### src/rtl/fifo_serializer.sv
// Drains a show-ahead FIFO one word at a time and transmits each word LSB-first
// as a bit stream over valid/ready, with a last-bit marker and a wrapping word count.
module fifo_serializer #(
    parameter int DATA_W = 4,
    parameter int CNT_W  = 8
) (
    input  logic              clk,
    input  logic              reset,
    input  logic              empty_i,
    input  logic [DATA_W-1:0] pop_data_i,
    output logic              pop_o,
    input  logic              ser_ready_i,
    output logic              ser_valid_o,
    output logic              ser_data_o,
    output logic              ser_last_o,
    output logic              busy_o,
    output logic [CNT_W-1:0]  words_o
);

    localparam int BC_W = (DATA_W > 1) ? $clog2(DATA_W) : 1;
    localparam logic [BC_W-1:0] LAST_IDX = BC_W'(DATA_W - 1);

    typedef enum logic {
        IDLE  = 1'b0,
        SHIFT = 1'b1
    } state_t;

    state_t            state_q, state_d;
    logic [DATA_W-1:0] shift_q, shift_d;
    logic [BC_W-1:0]   bit_cnt_q, bit_cnt_d;
    logic [CNT_W-1:0]  words_q, words_d;
    logic              is_last;

    assign is_last = (bit_cnt_q == LAST_IDX);
    assign words_o = words_q;

    always_ff @(posedge clk or posedge reset) begin
        if (reset) begin
            state_q   <= IDLE;
            shift_q   <= '0;
            bit_cnt_q <= '0;
            words_q   <= '0;
        end else begin
            state_q   <= state_d;
            shift_q   <= shift_d;
            bit_cnt_q <= bit_cnt_d;
            words_q   <= words_d;
        end
    end

    always_comb begin
        state_d     = state_q;
        shift_d     = shift_q;
        bit_cnt_d   = bit_cnt_q;
        words_d     = words_q;
        pop_o       = 1'b0;
        ser_valid_o = 1'b0;
        ser_data_o  = 1'b0;
        ser_last_o  = 1'b0;
        busy_o      = 1'b0;
        case (state_q)
            IDLE: begin
                // The reset term keeps pop low while reset is still asserted.
                if (!empty_i && !reset) begin
                    pop_o     = 1'b1;
                    shift_d   = pop_data_i;
                    bit_cnt_d = '0;
                    state_d   = SHIFT;
                end
            end
            SHIFT: begin
                ser_valid_o = 1'b1;
                ser_data_o  = shift_q[0];
                ser_last_o  = is_last;
                busy_o      = 1'b1;
                if (ser_ready_i) begin
                    if (!is_last) begin
                        shift_d   = {1'b0, shift_q[DATA_W-1:1]};
                        bit_cnt_d = bit_cnt_q + BC_W'(1);
                    end else begin
                        words_d = words_q + CNT_W'(1);
                        // Reload on the last-bit handshake so consecutive words leave no gap.
                        if (!empty_i) begin
                            pop_o     = 1'b1;
                            shift_d   = pop_data_i;
                            bit_cnt_d = '0;
                        end else begin
                            state_d = IDLE;
                        end
                    end
                end
            end
            default: state_d = IDLE;
        endcase
    end

endmodule

### config.mk
export PLATFORM = asap7
export DESIGN_NAME = fifo_serializer
export DESIGN_NICKNAME = d
export VERILOG_FILES = /design/src/rtl/fifo_serializer.sv
export SDC_FILE = /design/constraint.sdc
export NUM_CORES = 1
export LEC_CHECK = 0
export BUFFER_PORTS_ARGS = -buffer_cell BUFx4_ASAP7_75t_R
export CORE_ASPECT_RATIO = 1.5
export CORE_MARGIN = 3
export CORE_UTILIZATION = 49
export CORNER = TC
export CTS_BUF_LIST = BUFx2_ASAP7_75t_R
export CTS_CLUSTER_SIZE = 16
export DETAILED_ROUTE_END_ITERATION = 10
export PLACE_DENSITY = 0.79
export SLEW_MARGIN = 20
export SYNTH_ARGS = -nofsm -noshare
export SYNTH_HDL_FRONTEND = slang
export SYNTH_SLANG_ARGS = --single-unit
### constraint.sdc
# times in ps, capacitances in fF
create_clock -name clk -period 240 [get_ports clk]
set_input_delay 48 -clock clk [delete_from_list [all_inputs] [get_ports clk]]
set_output_delay 48 -clock clk [all_outputs]
set_load 1 [all_outputs]
## After elaboration in Yosys (flattened, before gate mapping)

Index checks and enable logic that the tools add are counted.
Widths: inputs -> output; s select.

- Register bits after elaboration: 15
- Latch bits: 0
- RAM bits: 0
- Bits in read-only memories: 0
- Bits of input ports: 8
- Output and inout bits: 13
- Logic and storage cells: 37
- Memories kept: 0

- Add/subtract/negate cells: 2
- Multiply operators: 0
- Divide/modulo/power cells: 0
- $lt $le $gt $ge: 0
- Equal/unequal tests: 4
- Shifts and indexed selects: 0
- Multiplexer cells: 21
- Bitwise operators: 1
- Reduce and logical (&&, ||, !) cells: 5

Operator list:

| operator | count |
|---|---|
| $mux 4 | 4 |
| $mux 1 | 9 |
| $add 8x1->8 const B | 1 |
| $mux 2 | 4 |
| $pmux 4 s2 | 1 |
| $reduce_and 3->1 | 2 |
| $ne 2x2->1 const B | 2 |
| $pmux 1 s2 | 2 |
| $pmux 2 s2 | 1 |
| $ne 3x3->1 const B | 1 |
| $add 2x1->2 const B | 1 |
| $eq 2x2->1 const B | 1 |
| $logic_not 1->1 | 2 |
| $logic_and 1x1->1 | 1 |
| $not 1->1 | 1 |

## Depth between registers and ports, before layout

Gate-level depths: netlist of the first run.

- Word-level depth: 4
- Gate-level depth with buffers: 4
- Mapped depth without buffers: 4

## Least setup slack after synthesis of the first run

No wires, ideal clock.

- Path kind: flip-flop to flip-flop
- Start: reg bit_cnt_q[0]
- End: reg words_q[7], in the netlist words_o[7]
- Setup time: 24.6 ps
- Arrival time: 232.8 ps
- Required time: 215.4 ps
- Slack: -17.5 ps
- Cell stages (with the launch flop): 5
- Path buffers: 0
- Period minus slack after synthesis: 257.5 ps
- Cell sequence: DFFASRHQNx1 OR2x6 OR4x1 OR5x1 XNOR2x1

- Cells in the longest elaborated chain, start to end: 2

RTL lines:

| element | RTL line | RTL |
|---|---|---|
| from (decl) | 30 | `logic [BC_W-1:0] bit_cnt_q, bit_cnt_d;` |
| from (signal assigned) | 46 | `bit_cnt_q <= bit_cnt_d;` |
| $eq 2x2->1 | 34 | `assign is_last = (bit_cnt_q == LAST_IDX);` |
| $reduce_and 3->1 (no source line) | - |  |
| to (signal assigned) | 47 | `words_q <= words_d;` |
| to (decl) | 31 | `logic [CNT_W-1:0] words_q, words_d;` |

Every way passes these cells.
A chain may end at the register's enable or synchronous reset.

## Final worst setup path of the first run

- Start: reg state_q
- End: out ser_last_o

- Cells in the longest elaborated chain, start to end: 1

RTL lines:

| element | RTL line | RTL |
|---|---|---|
| from (decl) | 28 | `state_t state_q, state_d;` |
| from (signal assigned) | 44 | `state_q <= state_d;` |
| $mux 1 | 61 | `case (state_q)` |
| to (decl) | 15 | `output logic ser_last_o,` |

Every way passes these cells.

==> metrics.md, run 1 <==
| Metric | Value |
|---|---|
| Setup Viol. Count Final | `4` |
| Predominant post-synthesis flop cell | `DFFASRHQNx1` |
| CTS sink cnt | `15` |
| Initial Util | `52.7%` |
| Final Hold Vio Count | `0` |
| Critical R2R Launch | `bit_cnt_q[1]$_DFFE_PP0P_` |
| Nets | `142` |
| Violated checks | `negative setup slack` |
| Synth Cell Area | `11.9 um^2` |
| Worst-Skew Late Latency | `43 ps` |
| Seq cells post-synth | `15` |
| TritonCTS clock tree | `built` |
| Remaining Overflow, GRT | `0` |
| Commonest cells after routing, fill and taps aside | `19 x BUFx4, 15 x DFFASRHQNx1, 15 x TIEHIx1` |
| Max Cap Viol | `0` |
| Leak | `12.2 nW` |
| Max Freq | `3690 MHz` |
| Core ar. | `22.7 um^2` |
| Die area | `121 um^2` |
| Clock root cell | `BUFx2` |
| Skew final | `3.73 ps` |
| Max_slew headroom | `79.7%` |
| Pin count of the biggest net entering global routing | `17` |
| Max clock buf depth | `2` |
| Placer Congestion | `0.490` |
| Initial DRT Pass Iterations | `3` |
| Pre-CTS setup slack | `-1.99 ps` |
| Avg WL per Cell | `1.54 um` |
| Commonest non-fill, non-tap cell in the layout | `BUFx4` |
| Crit Reg-Reg Endpoint | `words_o[7]$_DFFE_PP0P_` |
| Simple-Gate Fraction of Synth Area | `16.7%` |
| Via count | `902` |
| Vias in the first global route | `892` |
| Dpl hpwl | `232 um` |
| TritonCTS buffer count | `3` |
| Asr flop ratio synth | `100%` |
| Final wirelength | `270 um` |
| Vias per Instance | `5.15` |
| Yosys warnings | `1` |
| N_diodes | `0` |
| Final hold slack | `30.8 ps` |
| First-pass GRT wire length | `422 um` |
| R2R Setup Slk | `-4 ps` |
| Peak supply drop | `10.3 mV` |
| CP Data Required Time | `192 ps` |
| Worst Setup End Kind | `output pin` |
| Post-synthesis cell type count | `21` |
| Syn Inst Count | `82` |
| Critical Path Fanout Max | `9` |
| Sequential Power Share | `33.9%` |
| Switch Pwr | `0.166 mW` |
| ANT nets after route | `0` |
| Crit path DAT | `223 ps` |
| Initial drt markers | `29` |
| Tcrit/Tclk final | `113%` |
| Total GRT Usage | `2.75%` |
| Crit path kind | `flop to output pin` |
| Clk pwr share | `8.0%` |
| Final WS setup | `-31.1 ps` |
| Switching Fraction | `35.3%` |
| Worst hold path type | `primary input to async pin` |
| Logic gate share of total power | `58.1%` |
| Share of layout cells above drive strength 1 | `41.4%` |
| Synthesized area per cell | `0.146 um^2` |
| Compound-Gate Fraction of Synth Area | `18.4%` |
| Input/output buffers | `20` |
| Number of H-tree levels | `1` |
| Die width | `10.0 um` |
| Post-synthesis xor/xnor area fraction | `9.65%` |
| Cell area after layout | `17.4 um^2` |
| Power Dens Cells | `27100 nW/um^2` |
| Die Ht | `12.0 um` |
| CTS clk-pin slew, worst paths | `28 ps` |
| RSZ-0062 raised after global routing | `true` |
| Slew Limit Fails | `0` |
| Crit start category | `flop` |
| Combinational family with the most area after synthesis | `compound AO/OA/AOI/OAI gates` |
| Ports | `21` |
| P&R area growth vs syn | `45.5%` |
| DRC violations left | `0` |
| Worst Max-Slew Pin Slew | `65.0 ps` |
| Final Critical Period | `271 ps` |
| Worst R2R Path Depth | `5` |
| Seq/Total Area, Yosys | `47.6%` |
| Outcome | `complete, but fails checks` |
| Internal Power | `0.304 mW` |
| Adder-Cell Fraction of Synth Area | `0%` |
| Num rows | `21` |
| DP Area | `16.8 um^2` |
## synth_stat cells, types with 2 or more instances
cell          n  area [um^2]
BUFx2         2        0.146
DFFASRHQNx1  15         5.69
OR4x1         3        0.306
XNOR2x1       2        0.350
XNOR2x2       5        0.802
OR3x1         8        0.700
NOR2x1        4        0.350
OA211x2       4        0.467
OAI21x1       4        0.467
AND3x1        3        0.262
OA21x2        2        0.204
AOI21x1       4        0.467
INVx1        15        0.656
AO21x1        4        0.350
## cell type report
| cell class | instances | area, um^2 |
|---|---|---|
| Timing Repair Buffer | 35 | 3.40 |
| Tap cell | 42 | 1.22 |
| Sequential cell | 15 | 5.69 |
| Tie cell | 15 | 0.656 |
| Fill cell | 126 | 5.28 |
| Multi-Input combinational cell | 48 | 5.41 |
| Clock inverter | 1 | 0.0583 |
| Inverter | 16 | 0.729 |
| Clock buffer | 3 | 0.219 |
## per-stage QoR
| stage | total power [mW] | utilization, % | TNS [ps] | instances |
|---|---|---|---|---|
| 6_report | 0.470 | 76.7 | -70.4 | 175 |
| 5_1_grt | 0.490 | 76.7 | -104 | 175 |
| 4_1_cts | 0.475 | 76.6 | -75.5 | 175 |
| 3_5_place_dp | 0.430 | 74.1 | -1.99 | 168 |
| 3_3_place_gp | 0.425 | 74.1 | -0.358 | 168 |
| 2_1_floorplan | 0.320 | - | -25.5 | 96 |
## what timing repair did
action / CTS / global route
hold buffers: 0 / 0
setup buffers: 3 / 0
pin swaps: 4 / 3
resized for setup: 1 / 1
endpoints found under the setup margin: 6 / 9
## cells by family (layout without fill, tap and decap cells)
group | after synthesis | count (layout)
and+or+nand+nor | 21 | 21
DFF | 15 | 15
other | 1 | 15
xor gates and xnor gates | 7 | 7
AOI/OAI and AO/OA | 20 | 20
buffers and inverters | 18 | 55
## state kept, by name, summed over array words and instances (netlist names)
| register | flops |
|---|---|
| words_o | 8 |
| shift_q | 4 |
| bit_cnt_q | 2 |
| state_q | 1 |
## worst max path at each step
stage	start	end	slack, ps	depth (start not counted)
final	state_q$_DFF_PP0_	ser_last_o	-31	4
after global routing	state_q$_DFF_PP0_	ser_last_o	-39	4
after CTS	bit_cnt_q[0]$_DFFE_PP0P_	pop_o	-34	5
after detailed placement	bit_cnt_q[1]$_DFFE_PP0P_	words_o[7]$_DFFE_PP0P_	-2	4
after global placement	bit_cnt_q[1]$_DFFE_PP0P_	words_o[7]$_DFFE_PP0P_	-0.4	4
after floorplan	bit_cnt_q[0]$_DFFE_PP0P_	words_o[7]$_DFFE_PP0P_	-15	4
## layer usage
layer  global-route usage (%)  part of all wire (%)  vias up  wire (um)
M2                       4.37                    29      487         79
M5                      0.880                   3.3        0          9
M6                          0                     0        0          0
M3                       5.91                    53       45        143
M4                       2.22                    14       12         37
M1                          -                     -      358          -
M7                          0                     0        -          0
## worst max-delay path: stages (launching register included)
cell,delay (ps)
DFFASRHQNx1,78
BUFx3,38
OR3x1,32
INVx1,8
BUFx4,23
## power groups by stage
| stage | clock, mW | sequential, mW | combinational, mW |
|---|---|---|---|
| floorplan | 0 | 0.167 | 0.152 |
| global placement | 0 | 0.162 | 0.263 |
| detailed placement | 0 | 0.163 | 0.267 |
| CTS | 0.0385 | 0.160 | 0.277 |
| global route | 0.0410 | 0.162 | 0.287 |
| finish | 0.0377 | 0.159 | 0.273 |
No activity file was read; power rests on OpenSTA's default activity.
==> inputs of run 2 (changes only) <==
--- a/config.mk
+++ b/config.mk
@@ -13,7 +13,8 @@
 export CTS_BUF_LIST = BUFx2_ASAP7_75t_R
 export CTS_CLUSTER_SIZE = 16
 export DETAILED_ROUTE_END_ITERATION = 10
-export PLACE_DENSITY = 0.79
+export HOLD_SLACK_MARGIN = 2.0
+export PLACE_DENSITY = 0.75
 export SLEW_MARGIN = 20
 export SYNTH_ARGS = -nofsm -noshare
 export SYNTH_HDL_FRONTEND = slang
==> run 2 against run 1 <==
  * The flow still finishes with violations (negative setup slack)
  * Non-clock buffer count grew 5
  * Critical path depth grew 1
  * Fmax shrank 1.2%
  * Sequential power is essentially flat
  * Global-route usage is essentially flat
  * First-iteration DRC count shrank 3.4%
  * Via count grew 4.5%
  * Cell count grew 2.9%
  * Largest cell class unchanged
  * Largest power group unchanged
==> metrics.md, run 2 (same netlist as run 1, synthesis figures left out) <==
| Metric | Value |
|---|---|
| Avg WL per Cell | `1.55 um (+0.46%)` |
| Max Freq | `3650 MHz (-1.2%)` |
| Pin count of the biggest net entering global routing | `17 (unchanged)` |
| Worst Max-Slew Pin Slew | `64.4 ps (-0.605 ps)` |
| Total GRT Usage | `2.76% (+0.017 points)` |
| Remaining Overflow, GRT | `0 (unchanged)` |
| P&R area growth vs syn | `53.2%` |
| Number of H-tree levels | `1 (unchanged)` |
| Violated checks | `negative setup slack` |
| Core ar. | `22.7 um^2 (unchanged)` |
| Worst Setup End Kind | `output pin` |
| Share of layout cells above drive strength 1 | `44.2% (+2.8 points)` |
| Final hold slack | `29.5 ps (-1.39 ps)` |
| DRC violations left | `0 (unchanged)` |
| Vias per Instance | `5.24 (+1.6%)` |
| DP Area | `16.9 um^2 (+0.52%)` |
| Leak | `13.9 nW (+13%)` |
| Max reg flops | `8 (unchanged)` |
| Die area | `121 um^2 (unchanged)` |
| Slew Limit Fails | `0 (unchanged)` |
| Total Power | `0.503 mW (+6.9%)` |
| RSZ-0062 raised after global routing | `true` |
| First-pass GRT wire length | `423 um (+0.24%)` |
| Ports | `21 (unchanged)` |
| Tcrit/Tclk final | `114% (+1.4 points)` |
| CP max-delay cell | `DFFASRHQNx1` |
| CTS sink cnt | `15 (unchanged)` |
| Clock root cell | `BUFx2` |
| Initial DRT Pass Iterations | `2 (-1)` |
| Power Dens Cells | `27500 nW/um^2 (+1.6%)` |
| Input/output buffers | `20 (unchanged)` |
| Initial drt markers | `28 (-3.4%)` |
| Skew final | `3.96 ps (+0.229 ps)` |
| Placer Congestion | `0.516 (+5.4%)` |
| CP Data Required Time | `192 ps (about the same)` |
| Max Cap Viol | `0 (unchanged)` |
| Initial Util | `52.7% (unchanged)` |
| Critical Path Fanout Max | `2 (-7)` |
| Die Ht | `12.0 um (unchanged)` |
| TritonCTS buffer count | `3 (unchanged)` |
| Crit path kind | `flop to output pin` |
| Max clock buf depth | `2 (unchanged)` |
| CTS clk-pin slew, worst paths | `28 ps (about the same)` |
| Cell area after layout | `18.3 um^2 (+5.3%)` |
| Final Critical Period | `274 ps (+3.26 ps)` |
| Crit path DAT | `226 ps (+3 ps)` |
| Slowest cell delay on critical path | `68 ps (-10 ps)` |
| Worst hold path type | `primary input to async pin` |
| Vias in the first global route | `895 (+0.34%)` |
| Final WS setup | `-34.3 ps (-3.26 ps)` |
| Worst R2R Path Depth | `6 (+1)` |
| Num rows | `21 (unchanged)` |
| Peak supply drop | `9.99 mV (-3.1%)` |
| ANT nets after route | `0 (unchanged)` |
| Outcome | `complete, but fails checks` |
| Setup Viol. Count Final | `11 (+7)` |
| Worst-Skew Late Latency | `44 ps (about the same)` |
| Via count | `943 (+4.5%)` |
| Final wirelength | `279 um (+3.3%)` |
| Fin util | `80.8% (+4.1 points)` |
| Dpl hpwl | `215 um (-7.3%)` |
| Max_slew headroom | `79.9% (+0.19 points)` |
| Commonest non-fill, non-tap cell in the layout | `BUFx4` |
| FILL cells | `109 (-13%)` |
| Crit start category | `flop` |
| N_diodes | `0 (unchanged)` |
| TritonCTS clock tree | `built` |
| Final Hold Vio Count | `0 (unchanged)` |
| Pre-CTS setup slack | `6.13 ps (+8.11 ps)` |
| Die width | `10.0 um (unchanged)` |
| CP cell instances | `OR2x6 -> OA211x2 -> NOR2x2 -> AOI21x1 -> BUFx4f` |
| Commonest cells after routing, fill and taps aside | `17 x BUFx4, 15 x DFFASRHQNx1, 15 x TIEHIx1, 15 x BUFx3, 14 x INVx1` |
| Nets | `147 (+3.5%)` |
-- run 2: cell types whose count changed in the layout (fill, tap and decap cells not counted) --
| cell | change |
|---|---|
| BUFx12f | +1 |
| NOR2x1 | -1 |
| NOR2x2 | +1 |
| BUFx2 | +1 |
| BUFx4 | -2 |
| INVx2 | -1 |
| BUFx3 | +1 |
| BUFx4f | +1 |
| BUFx6f | +4 |
-- run 2: power by group --
group / total (mW) / internal (mW) / leakage (nW) / switching (mW)
registers: 0.161 / 0.130 / 2.73 / 0.0303
clock network: 0.0403 / 0.0170 / 0.273 / 0.0234
logic: 0.302 / 0.183 / 10.9 / 0.119
total: 0.503 / 0.331 / 13.9 / 0.172
-- run 2: final timing paths --
check	startpoint	endpoint	slack [ps]
max in group asynchronous	reset	state_q$_DFF_PP0_	188
worst max register to register	bit_cnt_q[1]$_DFFE_PP0P_	words_o[7]$_DFFE_PP0P_	-31
worst max-delay path	bit_cnt_q[1]$_DFFE_PP0P_	pop_o	-34
min in group clk	empty_i	state_q$_DFF_PP0_	42
worst min register to register	shift_q[2]$_DFFE_PP0P_	shift_q[2]$_DFFE_PP0P_	57
worst min-delay path	reset	bit_cnt_q[1]$_DFFE_PP0P_	29
-- run 2: what timing repair did --
item	CTS	global route
setup buffers	5	2
pin swaps	4	6
setup endpoints to repair	5	13
resized for setup	11	3
hold buffers	0	0
endpoints found under the hold margin	0	0
-- run 2: metrics by stage --
| step | cells | TNS, ps |
|---|---|---|
| 4_1_cts | 178 | -160 |
| 2_1_floorplan | 96 | -25.5 |
| 6_report | 180 | -243 |
| 3_5_place_dp | 169 | 0 |
| 3_3_place_gp | 169 | 0 |
| 5_1_grt | 180 | -298 |
-- run 2: metal layers --
metal	track usage [%]	wire, um	up-vias
M6	0	0	0
M7	0	0	-
M3	5.20	134	57
M2	4.54	84	506
M4	2.89	48	13
M1	-	-	367
M5	1.08	13	0
-- run 2: layout make-up --
| class | instances | area, um^2 | share of cell area (%) |
|---|---|---|---|
| clock buffers | 4 | 0.292 | 1.59 |
| inverters | 16 | 0.729 | 3.98 |
| multi-input cells | 48 | 5.47 | 29.9 |
| flip-flops and latches | 15 | 5.69 | 31.1 |
| well taps | 42 | 1.22 | 6.69 |
| tie cells | 15 | 0.656 | 3.59 |
| repair buffers | 40 | 4.24 | 23.2 |
-- run 2: critical path: cells and delay by family (launching register included) --
kind	cells	cell delay, ps
flops	1	68
compound gates	2	48
simple gates	2	46
buf+inv	1	19
==> inputs of run 3 (changes only) <==
--- a/config.mk
+++ b/config.mk
@@ -8,13 +8,12 @@
 export BUFFER_PORTS_ARGS = -buffer_cell BUFx4_ASAP7_75t_R
 export CORE_ASPECT_RATIO = 1.5
 export CORE_MARGIN = 3
-export CORE_UTILIZATION = 49
+export CORE_UTILIZATION = 48
 export CORNER = TC
-export CTS_BUF_LIST = BUFx2_ASAP7_75t_R
 export CTS_CLUSTER_SIZE = 16
 export DETAILED_ROUTE_END_ITERATION = 10
 export HOLD_SLACK_MARGIN = 2.0
-export PLACE_DENSITY = 0.75
+export PLACE_DENSITY = 0.76
 export SLEW_MARGIN = 20
 export SYNTH_ARGS = -nofsm -noshare
 export SYNTH_HDL_FRONTEND = slang
==> run 3 against run 2 <==
  * Worst setup slack improved by 1.2 ps
  * Via count increased by 5.3%
  * Die area is 0.94% higher
  * The flow still finishes with violations (negative setup slack)
  * Largest power group unchanged
  * Global-route usage grew 0.16 points
  * Count of clock-buffer cells in the layout is the same
  * Largest cell class unchanged
==> metrics.md, run 3 (same netlist as run 1, synthesis figures left out) <==
| Metric | Value |
|---|---|
| Inst Count DP | `170 (+0.59%)` |
| Placer Congestion | `0.508 (-1.6%)` |
| Nets | `152 (+3.4%)` |
| Total GRT Usage | `2.92% (+0.16 points)` |
| Critical Path Fanout Max | `2 (unchanged)` |
| Crit start category | `flop` |
| RSZ-0062 raised after global routing | `true` |
| Max Cap Viol | `0 (unchanged)` |
| Worst-Skew Late Latency | `44 ps (about the same)` |
| Tcrit/Tclk final | `114% (-0.51 points)` |
| Ports | `21 (unchanged)` |
| Die Ht | `12.1 um (+0.52%)` |
| CP max-delay cell | `DFFASRHQNx1` |
| TritonCTS buffer count | `3 (unchanged)` |
| Pin count of the biggest net entering global routing | `17 (unchanged)` |
| Final wirelength | `296 um (+6.1%)` |
| Outcome | `complete, but fails checks` |
| Initial Util | `52.7% (unchanged)` |
| Leak | `14.7 nW (+6.1%)` |
| Slowest cell delay on critical path | `68 ps (about the same)` |
| First-pass GRT wire length | `449 um (+6.1%)` |
| Fin util | `82.7% (+1.9 points)` |
| Vias per Instance | `5.37 (+2.5%)` |
| Worst Setup End Kind | `output pin` |
| CTS sink cnt | `15 (unchanged)` |
| Core ar. | `22.7 um^2 (unchanged)` |
| DRC violations left | `0 (unchanged)` |
| CP Buf/Inv Count | `1 (unchanged)` |
| Crit path kind | `flop to output pin` |
| CTS clk-pin slew, worst paths | `28 ps (about the same)` |
| Number of H-tree levels | `1 (unchanged)` |
| Initial drt markers | `31 (+11%)` |
| Die width | `10.1 um (+0.42%)` |
| Input/output buffers | `20 (unchanged)` |
| Share of layout cells above drive strength 1 | `46.2% (+2.0 points)` |
| Footprint of the multi-input gates | `5.47 um^2 (unchanged)` |
| Max reg flops | `8 (unchanged)` |
| Commonest non-fill, non-tap cell in the layout | `BUFx3` |
| Worst Max-Slew Pin Slew | `62.9 ps (-1.48 ps)` |
| Commonest cells after routing, fill and taps aside | `20 x BUFx3, 15 x DFFASRHQNx1, 15 x TIEHIx1, 15 x BUFx4, 14 x INVx1` |
| P&R area growth vs syn | `56.9%` |
| CP cell instances | `OR2x6 -> OA211x2 -> NOR2x2 -> AOI21x1 -> BUFx4f` |
| Skew final | `4.36 ps (+0.405 ps)` |
| Worst hold path type | `primary input to async pin` |
| Final Hold Vio Count | `0 (unchanged)` |
| Vias in the first global route | `931 (+4.0%)` |
| Via count | `993 (+5.3%)` |
| Initial DRT Pass Iterations | `2 (unchanged)` |
| Final WS setup | `-33.1 ps (+1.21 ps)` |
| Power Dens Cells | `27500 nW/um^2 (about the same)` |
| FILL cells | `106 (-2.8%)` |
| Num rows | `21 (unchanged)` |
| Avg WL per Cell | `1.60 um (+3.2%)` |
| DP Area | `17.0 um^2 (+0.52%)` |
| Peak supply drop | `9.95 mV (-0.41%)` |
| Slew Limit Fails | `0 (unchanged)` |
| Fin cells | `185 (+2.8%)` |
| Final Critical Period | `273 ps (-1.21 ps)` |
| Remaining Overflow, GRT | `0 (unchanged)` |
| Max_slew headroom | `80.4% (+0.46 points)` |
| Violated checks | `negative setup slack` |
| Sequential cell area | `5.69 um^2 (unchanged)` |
| N_diodes | `0 (unchanged)` |
| Dpl hpwl | `224 um (+3.9%)` |
| Die area | `122 um^2 (+0.94%)` |
| Setup Viol. Count Final | `12 (+1)` |
| Max Freq | `3660 MHz (+0.44%)` |
| Setup TNS | `-229 ps (+14.2 ps)` |
| Crit path DAT | `225 ps (about the same)` |
| Pre-CTS setup slack | `-4.59 ps (-10.7 ps)` |
| Clock root cell | `BUFx2` |
| TritonCTS clock tree | `built` |
| Cell area after layout | `18.7 um^2 (+2.4%)` |
| ANT nets after route | `0 (unchanged)` |
| Max clock buf depth | `2 (unchanged)` |
| Critical path's top delay family | `flip-flops` |
| CP Data Required Time | `192 ps (about the same)` |
## run 3: cell count changes in the layout (fill, tap and decap cells not counted)
cell,change
BUFx12f,-1
BUFx3,+5
BUFx4,-2
BUFx4f,-1
BUFx6f,+4
## run 3: worst paths after layout
path	startpoint	endpoint	slack (ps)	cells past startpoint
max	bit_cnt_q[0]$_DFFE_PP0P_	pop_o	-33	5
min	reset	bit_cnt_q[0]$_DFFE_PP0P_	31	3
max reg2reg	state_q$_DFF_PP0_	words_o[7]$_DFFE_PP0P_	-31	5
min reg2reg	shift_q[2]$_DFFE_PP0P_	shift_q[2]$_DFFE_PP0P_	57	1
max in group asynchronous	reset	words_o[1]$_DFFE_PP0P_	188	3
min in group clk	empty_i	state_q$_DFF_PP0_	40	3
## run 3: per-layer routing
metal	vias to the layer above	track usage, %	wire, um
M6	0	0	0
M2	548	4.86	89
M5	0	1.62	18
M1	376	-	-
M4	12	2.61	46
M7	-	0	0
M3	57	5.42	142
## run 3: metrics by stage
step | hold WS [ps] | total power [mW]
finish | 30.8 | 0.515
global route | 31.0 | 0.535
global placement | 57.1 | 0.427
CTS | 31.2 | 0.499
floorplan | 43.4 | 0.320
detailed placement | 59.1 | 0.430
## run 3: cell type report
| cell class | instances | share of cell area [%] |
|---|---|---|
| tie | 15 | 3.50 |
| inverter | 16 | 3.89 |
| sequential | 15 | 30.4 |
| multi-input combinational | 48 | 29.2 |
| tap | 42 | 6.54 |
| timing repair buffer | 45 | 25.0 |
| clock buffer | 4 | 1.56 |
## run 3: repair_timing
action / in CTS / in global routing
cloned: 0 / 0
resized for setup: 12 / 7
pin swaps: 6 / 3
endpoints found under the hold margin: 0 / 0
setup buffers: 6 / 6
hold buffers: 0 / 0
setup endpoints to repair: 6 / 13
## run 3: power breakdown
group | internal (mW) | switching, mW
Clock | 0.0170 | 0.0236
Sequential | 0.130 | 0.0314
Combinational | 0.191 | 0.122
Total | 0.338 | 0.177
## run 3: worst register-to-register path, stage by stage (launching register included)
cell,delay (ps)
DFFASRHQNx1,78
BUFx3,30
BUFx3,19
OR4x1,53
OR5x1,58
XNOR2x1,15
